<file path="config.mk">
export PLATFORM = ihp-sg13g2
export DESIGN_NAME = dimm_cmd_sequencer
export DESIGN_NICKNAME = d
export VERILOG_FILES = /design/src/rtl/dimm_pkg.sv /design/src/rtl/dimm_timer.sv /design/src/rtl/dimm_cmd_sequencer.sv
export SDC_FILE = /design/constraint.sdc
export NUM_CORES = 1
export LEC_CHECK = 0
export BUFFER_PORTS_ARGS = -buffer_cell sg13g2_buf_1
export CORE_UTILIZATION = 40
export CTS_CLUSTER_DIAMETER = 30
export DETAILED_ROUTE_END_ITERATION = 7
export HOLD_SLACK_MARGIN = 0.15
export PLACE_DENSITY_LB_ADDON = 0.15
export SYNTH_ARGS = -nofsm -noshare
export SYNTH_HDL_FRONTEND = slang
export SYNTH_SLANG_ARGS = --single-unit
</file>
<file path="constraint.sdc">
create_clock -name clk -period 1.6 [get_ports clk]
set_input_delay 0.32 -clock clk [delete_from_list [all_inputs] [get_ports clk]]
set_output_delay 0.32 -clock clk [all_outputs]
set_load 0.005 [all_outputs]
</file>
<file path="src/rtl/dimm_pkg.sv">
// dimm_pkg: shared types and constants for the DDR5 closed-page command sequencer.
//   cmd_type_e  - DIMM command bus encoding
//   oper_e      - request operation codes (code 3 is illegal)
//   dimm_addr_t - decoded address fields
//   decode_addr - physical address to channel/bank-group/bank/row/column
package dimm_pkg;

  typedef enum logic [2:0] {
    NOP  = 3'd0,
    ACT0 = 3'd1,
    ACT1 = 3'd2,
    RD0  = 3'd3,
    RD1  = 3'd4,
    WR0  = 3'd5,
    WR1  = 3'd6,
    PRE  = 3'd7
  } cmd_type_e;

  typedef enum logic [1:0] {
    READ   = 2'd0,
    WRITE  = 2'd1,
    IFETCH = 2'd2
  } oper_e;

  localparam int CH_BIT  = 6;
  localparam int BG_LSB  = 7;
  localparam int BA_LSB  = 10;
  localparam int COL_LSB = 12;
  localparam int ROW_LSB = 18;

  typedef struct packed {
    logic [15:0] row;
    logic [5:0]  col;
    logic [1:0]  bank;
    logic [2:0]  bg;
    logic        ch;
  } dimm_addr_t;

  // Bits 35:34 and 5:0 carry no DIMM routing information.
  function automatic dimm_addr_t decode_addr(input logic [35:0] addr);
    dimm_addr_t d;
    logic       unused_bits;
    unused_bits = ^{addr[35:34], addr[5:0]};
    d.ch   = addr[CH_BIT];
    d.bg   = addr[BG_LSB +: 3];
    d.bank = addr[BA_LSB +: 2];
    d.col  = addr[COL_LSB +: 6];
    d.row  = addr[ROW_LSB +: 16];
    return d;
  endfunction

endpackage

</file>
<file path="src/rtl/dimm_timer.sv">
// dimm_timer: 8-bit loadable down-counter that stops at zero.
//   clk, rst_n  - clock, asynchronous active-low reset
//   load        - load load_value this cycle (takes priority over counting)
//   load_value  - value to load
//   value       - current count
//   expired     - count has reached zero
module dimm_timer (
  input  logic       clk,
  input  logic       rst_n,
  input  logic       load,
  input  logic [7:0] load_value,
  output logic [7:0] value,
  output logic       expired
);

  always_ff @(posedge clk or negedge rst_n) begin
    if (!rst_n) begin
      value <= 8'd0;
    end else if (load) begin
      value <= load_value;
    end else if (value != 8'd0) begin
      value <= value - 8'd1;
    end
  end

  assign expired = (value == 8'd0);

endmodule

</file>
<file path="src/rtl/dimm_cmd_sequencer.sv">
// dimm_cmd_sequencer: closed-page DDR5 command sequencer, one request at a time.
//   clk, rst_n           - clock, asynchronous active-low reset
//   req_valid/req_ready  - request handshake from the controller queue
//   req_oper, req_addr   - operation (0 rd, 1 wr, 2 ifetch, 3 illegal) and address
//   cmd_valid, cmd_type  - command bus strobe and encoding (cmd_type_e)
//   cmd_channel..cmd_col - decoded fields of the accepted request
//   done                 - pulse coincident with PRE
//   err_oper             - pulse the cycle after an illegal request is accepted
//
// state      | meaning
// S_IDLE     | ready for a request
// S_ACT0     | issue ACT0, start tRAS counter
// S_ACT1     | issue ACT1, start tRCD countdown
// S_WAIT_RCD | wait for tRCD
// S_CAS0     | issue RD0/WR0, start CAS latency + burst countdown
// S_CAS1     | issue RD1/WR1
// S_WAIT_PRE | wait until both latency and tRAS have expired
// S_PRE      | issue PRE, pulse done, start tRP countdown
// S_WAIT_RP  | wait for tRP (also the one-cycle recovery after an illegal request)
module dimm_cmd_sequencer
  import dimm_pkg::*;
#(
  parameter int T_RCD   = 39,
  parameter int T_RAS   = 76,
  parameter int T_CL    = 40,
  parameter int T_CWL   = 38,
  parameter int T_BURST = 8,
  parameter int T_RP    = 39
) (
  input  logic        clk,
  input  logic        rst_n,
  input  logic        req_valid,
  output logic        req_ready,
  input  logic [1:0]  req_oper,
  input  logic [35:0] req_addr,
  output logic        cmd_valid,
  output logic [2:0]  cmd_type,
  output logic        cmd_channel,
  output logic [2:0]  cmd_bg,
  output logic [1:0]  cmd_bank,
  output logic [15:0] cmd_row,
  output logic [5:0]  cmd_col,
  output logic        done,
  output logic        err_oper
);

  localparam int LAT_RD = T_CL + T_BURST;
  localparam int LAT_WR = T_CWL + T_BURST;

  if (T_RCD < 2 || T_RCD > 255 || T_RAS < 1 || T_RAS > 255 ||
      T_CL < 1 || T_CL > 255 || T_CWL < 1 || T_CWL > 255 ||
      T_BURST < 1 || T_BURST > 255 || T_RP < 1 || T_RP > 255 ||
      LAT_RD > 257 || LAT_WR > 257) begin : g_bad_param
    $error("dimm_cmd_sequencer: timing parameter out of range");
  end

  // A timer loaded at the end of cycle x reads L in cycle x+1 and expires in
  // x+1+L; a wait state seeing expiry moves on one cycle later. The load values
  // below are the phase lengths minus that fixed pipeline offset.
  localparam logic [7:0] RCD_LD = 8'((T_RCD >= 3) ? T_RCD - 3 : 0);
  localparam logic [7:0] RAS_LD = 8'((T_RAS >= 2) ? T_RAS - 2 : 0);
  localparam logic [7:0] RD_LD  = 8'(LAT_RD - 2);
  localparam logic [7:0] WR_LD  = 8'(LAT_WR - 2);
  localparam logic [7:0] RP_LD  = 8'((T_RP >= 2) ? T_RP - 2 : 0);
  localparam bit         RCD_WAIT = (T_RCD >= 3);
  localparam bit         RP_WAIT  = (T_RP >= 2);

  typedef enum logic [3:0] {
    S_IDLE, S_ACT0, S_ACT1, S_WAIT_RCD, S_CAS0, S_CAS1, S_WAIT_PRE, S_PRE, S_WAIT_RP
  } state_e;

  state_e     state, state_nxt;
  dimm_addr_t fld_q;
  logic       is_wr_q;
  logic       err_q;
  cmd_type_e  cmd_nxt;
  logic       hs, illegal;
  logic       ph_load, ras_load;
  logic [7:0] ph_load_value;
  logic [7:0] ph_value, ras_value;
  logic       ph_expired, ras_expired;
  logic       unused_values;

  assign hs      = req_valid && req_ready;
  assign illegal = (req_oper == 2'd3);

  dimm_timer u_phase (
    .clk        (clk),
    .rst_n      (rst_n),
    .load       (ph_load),
    .load_value (ph_load_value),
    .value      (ph_value),
    .expired    (ph_expired)
  );

  dimm_timer u_ras (
    .clk        (clk),
    .rst_n      (rst_n),
    .load       (ras_load),
    .load_value (RAS_LD),
    .value      (ras_value),
    .expired    (ras_expired)
  );

  assign unused_values = ^{ph_value, ras_value};

  always_ff @(posedge clk or negedge rst_n) begin
    if (!rst_n) begin
      state   <= S_IDLE;
      fld_q   <= '0;
      is_wr_q <= 1'b0;
      err_q   <= 1'b0;
    end else begin
      state <= state_nxt;
      err_q <= hs && illegal;
      if (hs) begin
        fld_q   <= decode_addr(req_addr);
        is_wr_q <= (req_oper == WRITE);
      end
    end
  end

  always_comb begin
    state_nxt     = state;
    cmd_nxt       = NOP;
    ph_load       = 1'b0;
    ph_load_value = 8'd0;
    ras_load      = 1'b0;
    case (state)
      S_IDLE: begin
        if (hs) begin
          if (illegal) begin
            // Zero-length recovery: WAIT_RP for exactly one cycle.
            ph_load   = 1'b1;
            state_nxt = S_WAIT_RP;
          end else begin
            state_nxt = S_ACT0;
          end
        end
      end
      S_ACT0: begin
        cmd_nxt   = ACT0;
        ras_load  = 1'b1;
        state_nxt = S_ACT1;
      end
      S_ACT1: begin
        cmd_nxt = ACT1;
        if (RCD_WAIT) begin
          ph_load       = 1'b1;
          ph_load_value = RCD_LD;
          state_nxt     = S_WAIT_RCD;
        end else begin
          state_nxt = S_CAS0;
        end
      end
      S_WAIT_RCD: begin
        if (ph_expired) state_nxt = S_CAS0;
      end
      S_CAS0: begin
        cmd_nxt       = is_wr_q ? WR0 : RD0;
        ph_load       = 1'b1;
        ph_load_value = is_wr_q ? WR_LD : RD_LD;
        state_nxt     = S_CAS1;
      end
      S_CAS1: begin
        cmd_nxt   = is_wr_q ? WR1 : RD1;
        // Minimal latency (2) lets PRE follow CAS1 directly.
        state_nxt = (ph_expired && ras_expired) ? S_PRE : S_WAIT_PRE;
      end
      S_WAIT_PRE: begin
        if (ph_expired && ras_expired) state_nxt = S_PRE;
      end
      S_PRE: begin
        cmd_nxt = PRE;
        if (RP_WAIT) begin
          ph_load       = 1'b1;
          ph_load_value = RP_LD;
          state_nxt     = S_WAIT_RP;
        end else begin
          state_nxt = S_IDLE;
        end
      end
      S_WAIT_RP: begin
        if (ph_expired) state_nxt = S_IDLE;
      end
      default: state_nxt = S_IDLE;
    endcase
  end

  assign req_ready   = (state == S_IDLE);
  assign cmd_valid   = (cmd_nxt != NOP);
  assign cmd_type    = cmd_nxt;
  assign done        = (state == S_PRE);
  assign err_oper    = err_q;
  assign cmd_channel = fld_q.ch;
  assign cmd_bg      = fld_q.bg;
  assign cmd_bank    = fld_q.bank;
  assign cmd_row     = fld_q.row;
  assign cmd_col     = fld_q.col;

endmodule

</file>
# == Yosys cells after proc, flatten, opt, wreduce, memory -nomap -nowiden ==
# Cells that the tools add are included.
# op_classes
eq_ne,14
mux,20
n_addsub,2
n_reduce_logical,13
# ops
op,count
$pmux W4 S9,1
$mux W8,4
$mux W4,5
$pmux W6 S3,1
$eq A4 B3 Y1 const B,4
$logic_not A8 Y1,2
$reduce_bool A8 Y1,2
$sub A8 B1 Y8 const B,2
$pmux W3 S5,1
$eq A4 B2 Y1 const B,2
$ne A2 B2 Y1 const B,3
$eq A4 B1 Y1 const B,1
$eq A4 B4 Y1 const B,1
$logic_not A4 Y1,1
$mux W1,4
$mux W2,2
$reduce_and A4 Y1,1
$reduce_bool A2 Y1,2
$logic_and A1 B1 Y1,3
$mux W3,1
$reduce_bool A3 Y1,1
$reduce_or A3 Y1,1
$eq A2 B1 Y1 const B,1
$eq A2 B2 Y1 const B,1
2 further kinds,2
# word_totals
wordCells,59
output_inout_bits,35
inputBits,41
ff_bits,50

# == Longest topological paths before layout ==
# Gate-level depths: netlist of run 1.
# depth
ltp_word,5
ltp_mapped,6
ltp_nobuf,5

# == By module ==
# From an unflattened synthesis of run 1, not the netlist that was laid out.
# hier_totals
hier_cells,218
area_unflattened_um2,4394.3
# by_module_without_submodules
mod,n_inst,area_per_inst_um2,seq_area_each_um2,cells_per_inst
dimm_cmd_sequencer,1,2812.3,1665.6,126
dimm_timer,2,791.0,391.9,46

# == Worst setup path before layout of run 1 ==
# No wires, ideal clock.
# synth_path
path_type,reg-to-reg
start,register u_phase.value[5]
end,register state[3]
path_slack_ns,0.498
n_path_buf,0
setup_ns,0.122
t_arrival_ns,0.980
stages_incl_launch_ff,6
synth_period_minus_slack_ns,1.102
cell_sequence,dfrbpq_1 -> or4_1 -> nor3_2 -> nand3_1 -> a21oi_2 -> mux2_1
# synth_between
elab_chain_cells,4
word_cells_on_any_way,6
cone_classes,3 x eq/ne; 3 x reduce/logical
# synth_rtl
element,line_no,rtl
from (decl),dimm_timer.sv:12,"output logic [7:0] value,"
from (signal assigned),dimm_timer.sv:20,value <= load_value;
from (signal assigned),dimm_timer.sv:22,value <= value - 8'd1;
$logic_not A8 Y1 (*),dimm_timer.sv:26,assign expired = (value == 8'd0);
$logic_and A1 B1 Y1,dimm_cmd_sequencer.sv:171,if (ph_expired && ras_expired) state_nxt = S_PRE;
$ne A2 B2 Y1 (no line),--,
$reduce_and A4 Y1 (no line) (*),--,
to (signal assigned),dimm_cmd_sequencer.sv:114,state <= state_nxt;
to (decl),dimm_cmd_sequencer.sv:72,"state_e state, state_nxt;"
# Every way passes the cells marked *; elsewhere a longest branch is shown, timed or not.
# A chain may end at the register's enable or synchronous reset.

# == Worst setup path after layout of run 1 ==
# layout_path
start,register state[0]
end,output cmd_type[0]
# layout_between
elab_chain_cells,2
word_cells_on_any_way,6
cone_classes,5 x eq/ne; 1 x mux
# layout_rtl
element,line_no,rtl
"$eq A4 B3 Y1, or another cell as far along",dimm_cmd_sequencer.sv:129,case (state)
$pmux W3 S5 (*),dimm_cmd_sequencer.sv:129,
to (decl),dimm_cmd_sequencer.sv:37,"output logic [2:0] cmd_type,"
# Marked as above.

==> reports/metrics.cfg, run 1 <==
[sta]
drv_slew = 0
clock_skew_ns = 0.00517
max_freq_ghz = 0.689
worst_pin_slew_ns = 0.306
timing.final.crit_period_ns = 1.45
rsz0062_at_grt = no
period_share_pct = 90.7
drv_fanout = 0
finalHoldViolCount = 0
setup_tns_ns = 0
slew_headroom_pct = 87.8
setup_viol = 0

[flow_run]
drv_cap = 0

[run_status]
status = complete, no violations

[power_and_ir_drop]
comb_power_share_pct = 1.8
clockPowerShare_pct = 22.1
power_switching_mw = 0.291
power_frac_seq_pct = 76.1
finalPower_mw = 2.20
p_leak_nw = 345
irDropWorstVdd_mv = 7.13
intPower_mw = 1.90
cellPowerDensity_mw_per_mm2 = 448
p_sw_share_pct = 13.2

[route]
via_count = 1729
drtAntennaViolNets = 0
viasPerCell = 5.74
drc = 0
drt-pass1-iter-count = 4
drt-total-wl_um = 7300
route.metal3.wl_um = 3740
dr.first_iter.drc_count = 59
wl_metal4_um = 18
wl_per_cell_um = 24.3
wl_metal2_um = 3540

[placement]
port_buffers = 67
dp_hpwl_um = 5800
place_inst = 286
gp_congestion = 0.543

[clocking]
clk_latency_ns = 0.23
clockRootBuffer = buf_4
path_clk_slew_ns = 0.05
numCtsBuffers = 9
cts_htree_levels = 3
clkSinkCount = 50
cts.path.max_buffers = 2
cts_tree = done

[logic_synthesis]
synth_top_cell_by_area = dfrbpq_1
synth_top_cell_area_share_pct = 58.8
synthFlopType = dfrbpq_1
seq_area_frac_synth_pct = 58.8
syn_inst = 207
yosysUniqueCellTypes = 28
yosysMostFrequentCell = dfrbpq_1
syn_area_mm2 = 0.00417
post_synth.cell_area_avg_um2 = 20.1
ys_ff_latch = 50
ys_top_cells_by_count = dfrbpq_1 (50), mux2_1 (30), o21ai_1 (18)
synthTopCellsByArea = dfrbpq_1 (59%), mux2_1 (13%), o21ai_1 (3.9%)
synth_nets = 248
synth_warnings = 1

[global_route]
antenna_found_initial = 0
grt_pass1_vias = 1821
grt_max_degree = 9
grt_pass1_wl_um = 11400
grt_usage_pct = 5.36
grt_overflow_total = 0

[die]
num_rows = 26
io-pin-count = 76
dieArea_mm2 = 0.0188
coreArea_mm2 = 0.0100
initial_utilization_pct = 41.7
nWellTaps = 0
die_h_um = 137
die_w_um = 137

[worst_setup_path]
r2r_start = state[0]
critical_path_buf_inv_count = 3
arrival_ns = 1.13
critPathCaptureType = output pin
crit_chain = buf_2, buf_1, nand3_1, o21ai_1, nor2b_1, buf_1
crit_top_cell = buf_1
worstSetupStartpoint = state[0]
slowest_stage = dfrbpq_1
critPathMaxStageDelay_ns = 0.28
worstSetupStartpointType = register
required_ns = 1.28
crit_type = register to output pin
critical-path-top-delay-family = buffers and inverters
cp_max_fo = 7

[final_layout]
fillers = 565
nNetsFinal = 338
areaGrowthSynthToFinish_pct = 17.6
fin_cells = 301
diodes = 0
multi_input_area_mm2 = 0.00161
regArea_mm2 = 0.00245
layout-drive-gt1-share_pct = 5.98

[worst_hold_path]
holdCritStartpoint = req_addr[21]
min-delay-path-class = input port to register

[stage by stage]
step	hold slack, ns	cell area, um^2	utilization, %	setup slack [ns]
after floorplan	0.255	4170	-	0.498
after global placement	0.280	4740	47.4	0.261
after detailed placement	0.277	4740	47.4	0.258
after CTS	0.266	4900	49.0	0.101
after global routing	0.248	4900	49.0	0.0248
final	0.275	4900	49.0	0.149
[layer usage]
| layer | share of wire (%) | vias to the layer above | track usage, % |
|---|---|---|---|
| Metal1 | - | 951 | - |
| Metal2 | 49 | 771 | 11.6 |
| Metal3 | 51 | 7 | 9.99 |
| Metal4 | 0.25 | 0 | 0 |
| Metal5 | 0 | - | 0 |
[power groups by stage]
stage	Combinational, mW	Clock, mW	Sequential [mW]
final	0.0396	0.486	1.67
after global routing	0.0448	0.555	1.67
after CTS	0.0404	0.504	1.67
after detailed placement	0.0402	0	1.69
after global placement	0.0394	0	1.69
after floorplan	0.00140	0	1.69
[worst register-to-register path: cells and delay by family, from the launching register on]
kind                   cells  stage delay [ns]
AND/OR/NAND/NOR            2             0.58
buffers and inverters      1             0.22
flip-flops                 1             0.25
multiplexers               1             0.16
[flip-flops by register name (all words and copies together) (netlist names)]
name	flops
cmd_bg	3
state	4
cmd_col	6
u_ras.value	8
cmd_row	16
cmd_channel	1
err_oper	1
cmd_bank	2
is_wr_q	1
u_phase.value	8
[final timing paths]
check / to / slack, ns / cells past startpoint
min in group asynchronous: state[3] / 0.39 / 1
worst max register to register: cmd_bg[1] / 0.26 / 4
worst min-delay path: cmd_row[3] / 0.28 / 2
max in group asynchronous: u_ras.value[5] / 0.75 / 3
worst min register to register: u_ras.value[0] / 0.31 / 1
worst max-delay path: cmd_type[0] / 0.15 / 6
[cell families after synthesis]
family	after synthesis	synth area share [%]
AOI/OAI and AO/OA	36	8.45
xor gates and xnor gates	3	1.05
buffers and inverters	15	2.61
DFF	50	58.8
muxes	30	13.1
and+or+nand+nor	73	16.0
[cell usage in the layout (no fill, tap or decap), drive strengths merged]
master   n
xnor2    2
a21o     2
xor2     1
a21oi   11
dfrbpq  50
buf     96
inv     13
nor2b    5
nor2    13
o21ai   18
nand2   15
nand2b   6
nor3    10
mux2    30
nand3    6
a221oi   1
nand4    2
and2     2
or2      5
or4      4
nor4     3
or3      2
a22oi    4
[final cells by class]
class | count | share of cell area (%)
flip-flops and latches | 50 | 50.0
clock inverters | 6 | 0.666
multi-input cells | 142 | 32.8
inverters | 7 | 0.777
clock buffers | 9 | 2.67
repair buffers | 87 | 13.1
[timing repair]
item                                    CTS  global route
endpoints found under the setup margin    0             2
setup buffers                             0             0
hold buffers                              0             0
resized for setup                         0             1
Note: power is estimated with default switching activity, not from simulation.
==> run 2, diff against run 1 <==
--- a/config.mk
+++ b/config.mk
@@ -5,6 +5,7 @@
 export SDC_FILE = /design/constraint.sdc
 export NUM_CORES = 1
 export LEC_CHECK = 0
+export ABC_AREA = 1
 export BUFFER_PORTS_ARGS = -buffer_cell sg13g2_buf_1
 export CORE_UTILIZATION = 40
 export CTS_CLUSTER_DIAMETER = 30
==> run 2 against run 1 <==
Sequential share of layout area increased by 0.32 points. Die area decreased by 0.90%. Sequential cell count unchanged. Setup slack improved by 0.012 ns. Final cell count increased by 3.0%. Power increased by 110%. Global-route usage increased by 0.42 points. Synthesized cell count increased by 3.9%. Synthesized area decreased by 1.2%. Utilization increased by 0.23 points. Critical path type unchanged. Largest power group unchanged.
==> reports/metrics.cfg, run 2 <==
[run_status]
status = complete, no violations

[logic_synthesis]
post_synth.cell_area_avg_um2 = 19.1  ; -4.9%
synth_top_cell_by_area = dfrbpq_1
synth_warnings = 1  ; unchanged
yosysMostFrequentCell = dfrbpq_1
synthTopCellsByArea = dfrbpq_1 (60%), mux2_1 (12%), nand2_1 (4.6%)
syn_inst = 215  ; +3.9%
yosysUniqueCellTypes = 25  ; -11%
ys_top_cells_by_count = dfrbpq_1 (50), mux2_1 (28), nand2_1 (26)
syn_area_mm2 = 0.00412  ; -1.2%
synthFlopType = dfrbpq_1
seq_area_frac_synth_pct = 59.5  ; +0.72 points
synth_nets = 256  ; +3.2%
ys_ff_latch = 50  ; unchanged
synth_top_cell_area_share_pct = 59.5  ; +0.72 points

[final_layout]
final_common_cell = buf_1
nNetsFinal = 347  ; +2.7%
final_cell_mix = buf_1 (77), dfrbpq_1 (48), inv_1 (30)
fillers = 593  ; +5.0%
multi_input_area_mm2 = 0.00151  ; -6.1%
areaGrowthSynthToFinish_pct = 18.5
postLayoutCellArea_mm2 = 0.00488  ; -0.48%
layout-drive-gt1-share_pct = 10.0  ; +4.0 points
diodes = 0  ; unchanged
regArea_mm2 = 0.00245  ; +0.15%
largest_register_ffs = 16  ; unchanged

[clocking]
clk_latency_ns = 0.23  ; about the same
cts.path.max_buffers = 2  ; unchanged
cts_htree_levels = 3  ; unchanged
clkSinkCount = 50  ; unchanged
ctsResizeCount = 0  ; unchanged
path_clk_slew_ns = 0.05  ; about the same
postCtsSetupBuffers = 0  ; unchanged
clockRootBuffer = buf_4
numCtsBuffers = 9  ; unchanged
cts_tree = done
hold_buffers = 0  ; unchanged

[global_route]
grt_pass1_vias = 1911  ; +4.9%
grt_pass1_wl_um = 11800  ; +3.3%
grt_overflow_total = 0  ; unchanged
grt_max_degree = 9  ; unchanged
antenna_found_initial = 0  ; unchanged
grt_usage_pct = 5.78  ; +0.42 points

[worst_hold_path]
min-delay-path-class = input port to register
min_path_cells = 2  ; unchanged
holdCritStartpoint = req_addr[33]

[die]
die_h_um = 136  ; -0.45%
die_w_um = 136  ; -0.45%
dieArea_mm2 = 0.0186  ; -0.90%
io-pin-count = 76  ; unchanged
initial_utilization_pct = 41.5  ; -0.12 points
coreArea_mm2 = 0.00991  ; -0.94%
nWellTaps = 0  ; unchanged
num_rows = 26  ; unchanged

[worst_setup_path]
ff2ff_path_depth = 9  ; +5
r2r_start = u_phase.value[0]
worstSetupStartpoint = state[2]
arrival_ns = 1.12  ; about the same
crit_top_cell = inv_1
critPathCaptureType = output pin
crit_chain = inv_1, nor2_2, inv_2, nor2_1, inv_1, nand2_1, nor2b_2, o21ai_1, buf_1
required_ns = 1.28  ; about the same
cp_max_fo = 5  ; -2
critPathMaxStageDelay_ns = 0.20  ; -0.08 ns
cp.depth = 9  ; +3
critical-path-top-delay-family = simple AND/OR/NAND/NOR gates
slowest_stage = dfrbpq_1
worstSetupStartpointType = register
crit_type = register to output pin
critical_path_buf_inv_count = 4  ; +1

[power_and_ir_drop]
irDropWorstVdd_mv = 5.73  ; -20%
cellPowerDensity_mw_per_mm2 = 937  ; +110%
p_leak_nw = 331  ; -4.1%

[sta]
setup_viol = 0  ; unchanged
worst_pin_slew_ns = 0.217  ; -0.0899 ns
timing.final.crit_period_ns = 1.44  ; -0.0119 ns
drv_fanout = 0  ; unchanged
clock_skew_ns = 0.00617  ; +0.000998 ns
period_share_pct = 89.9  ; -0.75 points
slew_headroom_pct = 91.4  ; +3.6 points
drv_slew = 0  ; unchanged
rsz0062_at_grt = no
setup_tns_ns = 0  ; unchanged
max_freq_ghz = 0.695  ; +0.83%
finalHoldViolCount = 0  ; unchanged

[route]
wl_metal4_um = 197  ; +990%
drc = 0  ; unchanged
drt-total-wl_um = 7410  ; +1.5%
drtAntennaViolNets = 0  ; unchanged
drt-pass1-iter-count = 4  ; unchanged
dr.first_iter.drc_count = 87  ; +47%
wl_metal2_um = 3970  ; +12%
route.metal3.wl_um = 3250  ; -13%
viasPerCell = 5.55  ; -3.4%
wl_per_cell_um = 23.9  ; -1.5%
via_count = 1720  ; -0.52%

[placement]
port_buffers = 67  ; unchanged
gp_congestion = 0.498  ; -8.3%
place_area_mm2 = 0.00470  ; -0.69%
dp_hpwl_um = 5970  ; +2.9%

[flow_run]
drv_cap = 0  ; unchanged

==> run 2: cells by family after synthesis <==
family	Yosys count	share of synthesized area [%]
and+or+nand+nor	78	16.1
DFF	50	59.5
muxes	28	12.3
buffers and inverters	28	3.97
AOI/OAI and AO/OA	27	6.66
xor gates and xnor gates	4	1.41
==> run 2: final cells by class <==
class,instances,share of cell area [%]
sequential,50,50.3
multi-input combinational,137,31.0
timing repair buffer,83,12.6
inverter,25,2.83
clock buffer,9,2.68
clock inverter,6,0.670
==> run 2: path summary, 6_finish.rpt <==
kind | endpoint | slack, ns
max | cmd_valid | 0.16
min | cmd_row[15] | 0.27
max reg2reg | state[0] | 0.30
min reg2reg | u_ras.value[0] | 0.30
max in group asynchronous | cmd_row[2] | 0.75
min in group asynchronous | u_ras.value[4] | 0.39
==> run 2: through the flow <==
step | util [%] | setup slack, ns | power [mW] | std cells | hold WS (ns)
4_1_cts | 49.1 | 0.0212 | 4.62 | 310 | 0.260
6_report | 49.2 | 0.161 | 4.57 | 310 | 0.273
2_1_floorplan | - | 0.514 | 3.60 | 215 | 0.267
3_3_place_gp | 47.5 | 0.263 | 4.11 | 295 | 0.284
3_5_place_dp | 47.5 | 0.286 | 4.12 | 295 | 0.287
5_1_grt | 49.2 | 0.00307 | 4.86 | 310 | 0.243
==> run 2: where the power goes <==
group | switching, mW | internal (mW)
combinational | 0.686 | 0.699
sequential | 0.205 | 2.49
clock | 0.274 | 0.219
==> run 2: routing by layer <==
metal | vias to the layer above | global-route usage (%) | part of all wire, %
Metal3 | 27 | 9.11 | 44
Metal4 | 0 | 0 | 2.7
Metal1 | 946 | - | -
Metal5 | - | 0 | 0
Metal2 | 747 | 14.7 | 54
==> run 3, diff against run 2 <==
--- a/config.mk
+++ b/config.mk
@@ -11,7 +11,7 @@
 export CTS_CLUSTER_DIAMETER = 30
 export DETAILED_ROUTE_END_ITERATION = 7
 export HOLD_SLACK_MARGIN = 0.15
-export PLACE_DENSITY_LB_ADDON = 0.15
 export SYNTH_ARGS = -nofsm -noshare
 export SYNTH_HDL_FRONTEND = slang
+export SYNTH_HIERARCHICAL = 1
 export SYNTH_SLANG_ARGS = --single-unit
==> run 3 against run 2 <==
First-iteration DRC count up 5.7%. Clock-buffer cell count unchanged. Worst hold slack worse by 0.0024 ns. Setup slack worse by 0.012 ns. Register-to-register slack worse by 0.10 ns. Final cell count up 23%. Final area up 10%. Largest cell class unchanged.
==> reports/metrics.cfg, run 3 <==
[global_route]
grt_pass1_wl_um = 12800  ; +7.9%
grt_overflow_total = 0  ; unchanged
grt_max_degree = 9  ; unchanged
grt_usage_pct = 5.69  ; -0.097 points
grt_pass1_vias = 2076  ; +8.6%
antenna_found_initial = 0  ; unchanged

[worst_setup_path]
r2r_start = u_ras/value[0]
critPathMaxStageDelay_ns = 0.25  ; +0.05 ns
required_ns = 1.28  ; about the same
crit_type = register to output pin
crit_chain = nor2_2, inv_1, nor2_1, nor3_1, buf_1, o21ai_1, buf_1
crit_top_cell = buf_1
ff2ff_path_depth = 11  ; +2
cp_max_fo = 6  ; +1
r2r_end = state[3]
worstSetupStartpointType = register
critPathCaptureType = output pin
slowest_stage = dfrbpq_1
arrival_ns = 1.13  ; about the same
reg2reg_slack_ns = 0.20  ; -0.10 ns

[die]
io-pin-count = 76  ; unchanged
coreArea_mm2 = 0.0108  ; +8.8%
num_rows = 27  ; +3.8%
initial_utilization_pct = 41.9  ; +0.33 points
nWellTaps = 0  ; unchanged
die_w_um = 141  ; +3.5%
dieArea_mm2 = 0.0199  ; +7.1%
die_h_um = 141  ; +3.5%

[logic_synthesis]
syn_inst = 269  ; +25%
synthXorXnorAreaFrac_pct = 0  ; -1.4 points
yosysMostFrequentCell = nand2_1
synthFlopType = dfrbpq_1
yosysUniqueCellTypes = 21  ; -16%
synth_comb_area_leader = simple AND/OR/NAND/NOR gates
synth_compound_area_share_pct = 4.42  ; -2.2 points
synth_warnings = 5  ; +4
post_synth.cell_area_avg_um2 = 16.8  ; -12%
synth_top_cell_by_area = dfrbpq_1
ys_ff_latch = 50  ; unchanged
synthTopCellsByArea = dfrbpq_1 (54%), mux2_1 (11%), nand2_1 (11%)
synthSimpleGateAreaFrac_pct = 24.4  ; +8.4 points
seq_area_frac_synth_pct = 54.3  ; -5.2 points
ys_top_cells_by_count = nand2_1 (68), dfrbpq_1 (50), inv_1 (28), mux2_1 (28), nor2_1 (24)
synth_top_cell_area_share_pct = 54.3  ; -5.2 points
syn_area_mm2 = 0.00451  ; +9.7%
synth_mux_area_share_pct = 11.3  ; -1.1 points

[sta]
drv_fanout = 0  ; unchanged
layout_setup_ws_ns = 0.150  ; -0.0117 ns
finalHoldViolCount = 0  ; unchanged
max_freq_ghz = 0.689  ; -0.80%
clock_skew_ns = 0.00577  ; -0.000404 ns
timing.final.crit_period_ns = 1.45  ; +0.0117 ns
period_share_pct = 90.6  ; +0.73 points
worst_pin_slew_ns = 0.236  ; +0.0199 ns
setup_tns_ns = 0  ; unchanged
rsz0062_at_grt = yes
drv_slew = 0  ; unchanged
setup_viol = 0  ; unchanged
slew_headroom_pct = 90.6  ; -0.79 points

[final_layout]
regArea_mm2 = 0.00245  ; -0.15%
multi_input_area_mm2 = 0.00182  ; +20%
largest_register_ffs = 16  ; unchanged
final_cell_mix = buf_1 (85), nand2_1 (68), dfrbpq_1 (50)
nNetsFinal = 417  ; +20%
layout-drive-gt1-share_pct = 7.37  ; -2.6 points
areaGrowthSynthToFinish_pct = 19.0
diodes = 0  ; unchanged
fillers = 640  ; +7.9%
final_common_cell = buf_1

[worst_hold_path]
min_path_cells = 3  ; +1
holdCritStartpoint = req_oper[0]
min-delay-path-class = input port to register
whs_endpoint = is_wr_q

[clocking]
cts.path.max_buffers = 2  ; unchanged
hold_buffers = 0  ; unchanged
clk_latency_ns = 0.23  ; about the same
cts_htree_levels = 3  ; unchanged
clkSinkCount = 50  ; unchanged
cts_tree = done
clockRootBuffer = buf_4
numCtsBuffers = 9  ; unchanged
path_clk_slew_ns = 0.05  ; about the same

[route]
wl_per_cell_um = 20.7  ; -13%
dr.first_iter.drc_count = 92  ; +5.7%
drt-total-wl_um = 7870  ; +6.2%
drtAntennaViolNets = 0  ; unchanged
drc = 0  ; unchanged
drt-pass1-iter-count = 4  ; unchanged
viasPerCell = 5.26  ; -5.2%
via_count = 1999  ; +16%

[power_and_ir_drop]
intPower_mw = 2.20  ; -35%
clockPowerShare_pct = 18.1  ; +7.3 points
power_switching_mw = 0.476  ; -59%
p_leak_nw = 361  ; +8.9%
p_sw_share_pct = 17.8  ; -7.7 points
power_frac_seq_pct = 70.8  ; +12 points
irDropWorstVdd_mv = 6.47  ; +13%
cellPowerDensity_mw_per_mm2 = 499  ; -47%
finalPower_mw = 2.68  ; -41%
comb_power_share_pct = 11.1  ; -19 points

[placement]
dp_hpwl_um = 6380  ; +6.8%
place_ws_ns = 0.162  ; -0.124 ns
gp_congestion = 0.536  ; +7.7%
port_buffers = 67  ; unchanged

[run_status]
status = complete, no violations

[flow_run]
drv_cap = 0  ; unchanged

## run 3: cell count changes after synthesis, moves of 4 or more
| cell | before | now |
|---|---|---|
| nand3b_1 | 1 | 5 |
| nor2_1 | 18 | 24 |
| inv_1 | 24 | 28 |
| nor2b_1 | 2 | 8 |
| nand2_1 | 26 | 68 |
## run 3: power by group through the flow
stage | clock network [mW] | registers, mW | logic [mW]
after global placement | 0 | 1.92 | 0.292
after CTS | 0.509 | 1.90 | 0.303
after floorplan | 0 | 1.91 | 0.200
final | 0.484 | 1.90 | 0.298
after detailed placement | 0 | 1.92 | 0.300
after global routing | 0.553 | 1.91 | 0.347
## run 3: repair_timing
action,4_1_cts,5_1_grt
resized for setup,0,2
setup buffers,0,3
setup endpoints to repair,0,4
## run 3: logic make-up (layout without fill, tap and decap cells)
family                 Yosys count  in the layout
DFF                             50             50
and+or+nand+nor                134            134
muxes                           28             28
buffers and inverters           33            135
AOI/OAI and AO/OA               22             22
other                            2             11
## run 3: worst max path at each step
| stage | from | to | slack (ns) |
|---|---|---|---|
| after global routing | state[3] | cmd_valid | -0.01 |
| after CTS | state[3] | cmd_valid | 0.07 |
| after detailed placement | u_ras/value[0] | state[3] | 0.16 |
| after floorplan | u_phase/value[0] | state[0] | 0.24 |
| after global placement | u_ras/value[0] | state[3] | 0.21 |
| final | state[3] | cmd_valid | 0.15 |
## run 3: worst max-delay path: cells and delay by family (launching register included)
kind / cells / cell delay, ns
buf+inv: 3 / 0.25
flops: 1 / 0.25
compound gates: 1 / 0.05
simple gates: 3 / 0.35
## run 3: metal layers
metal   wire [um]  vias to the layer above  part of all wire, %  GRT usage [%]
Metal4         86                        2                  1.1              0
Metal1          -                     1114                    -              -
Metal5         26                        -                 0.33              0
Metal3       3370                       18                   43           8.92
Metal2       4380                      865                   56           14.5
## run 3: cell type report
| cell class | count | area share [%] |
|---|---|---|
| Timing Repair Buffer | 92 | 13.1 |
| Inverter | 28 | 2.84 |
| Multi-Input combinational cell | 184 | 33.9 |
| Clock inverter | 6 | 0.608 |
| Sequential cell | 50 | 45.6 |
| Tie cell | 11 | 1.49 |
| Clock buffer | 9 | 2.43 |
## run 3: per-stage QoR
stage	area [um^2]	util, %	instances	hold slack [ns]
global route	5370	49.8	380	0.251
global placement	5180	48.0	362	0.307
finish	5370	49.8	380	0.271
CTS	5340	49.5	377	0.258
detailed placement	5180	48.0	362	0.308
floorplan	4580	-	278	0.293
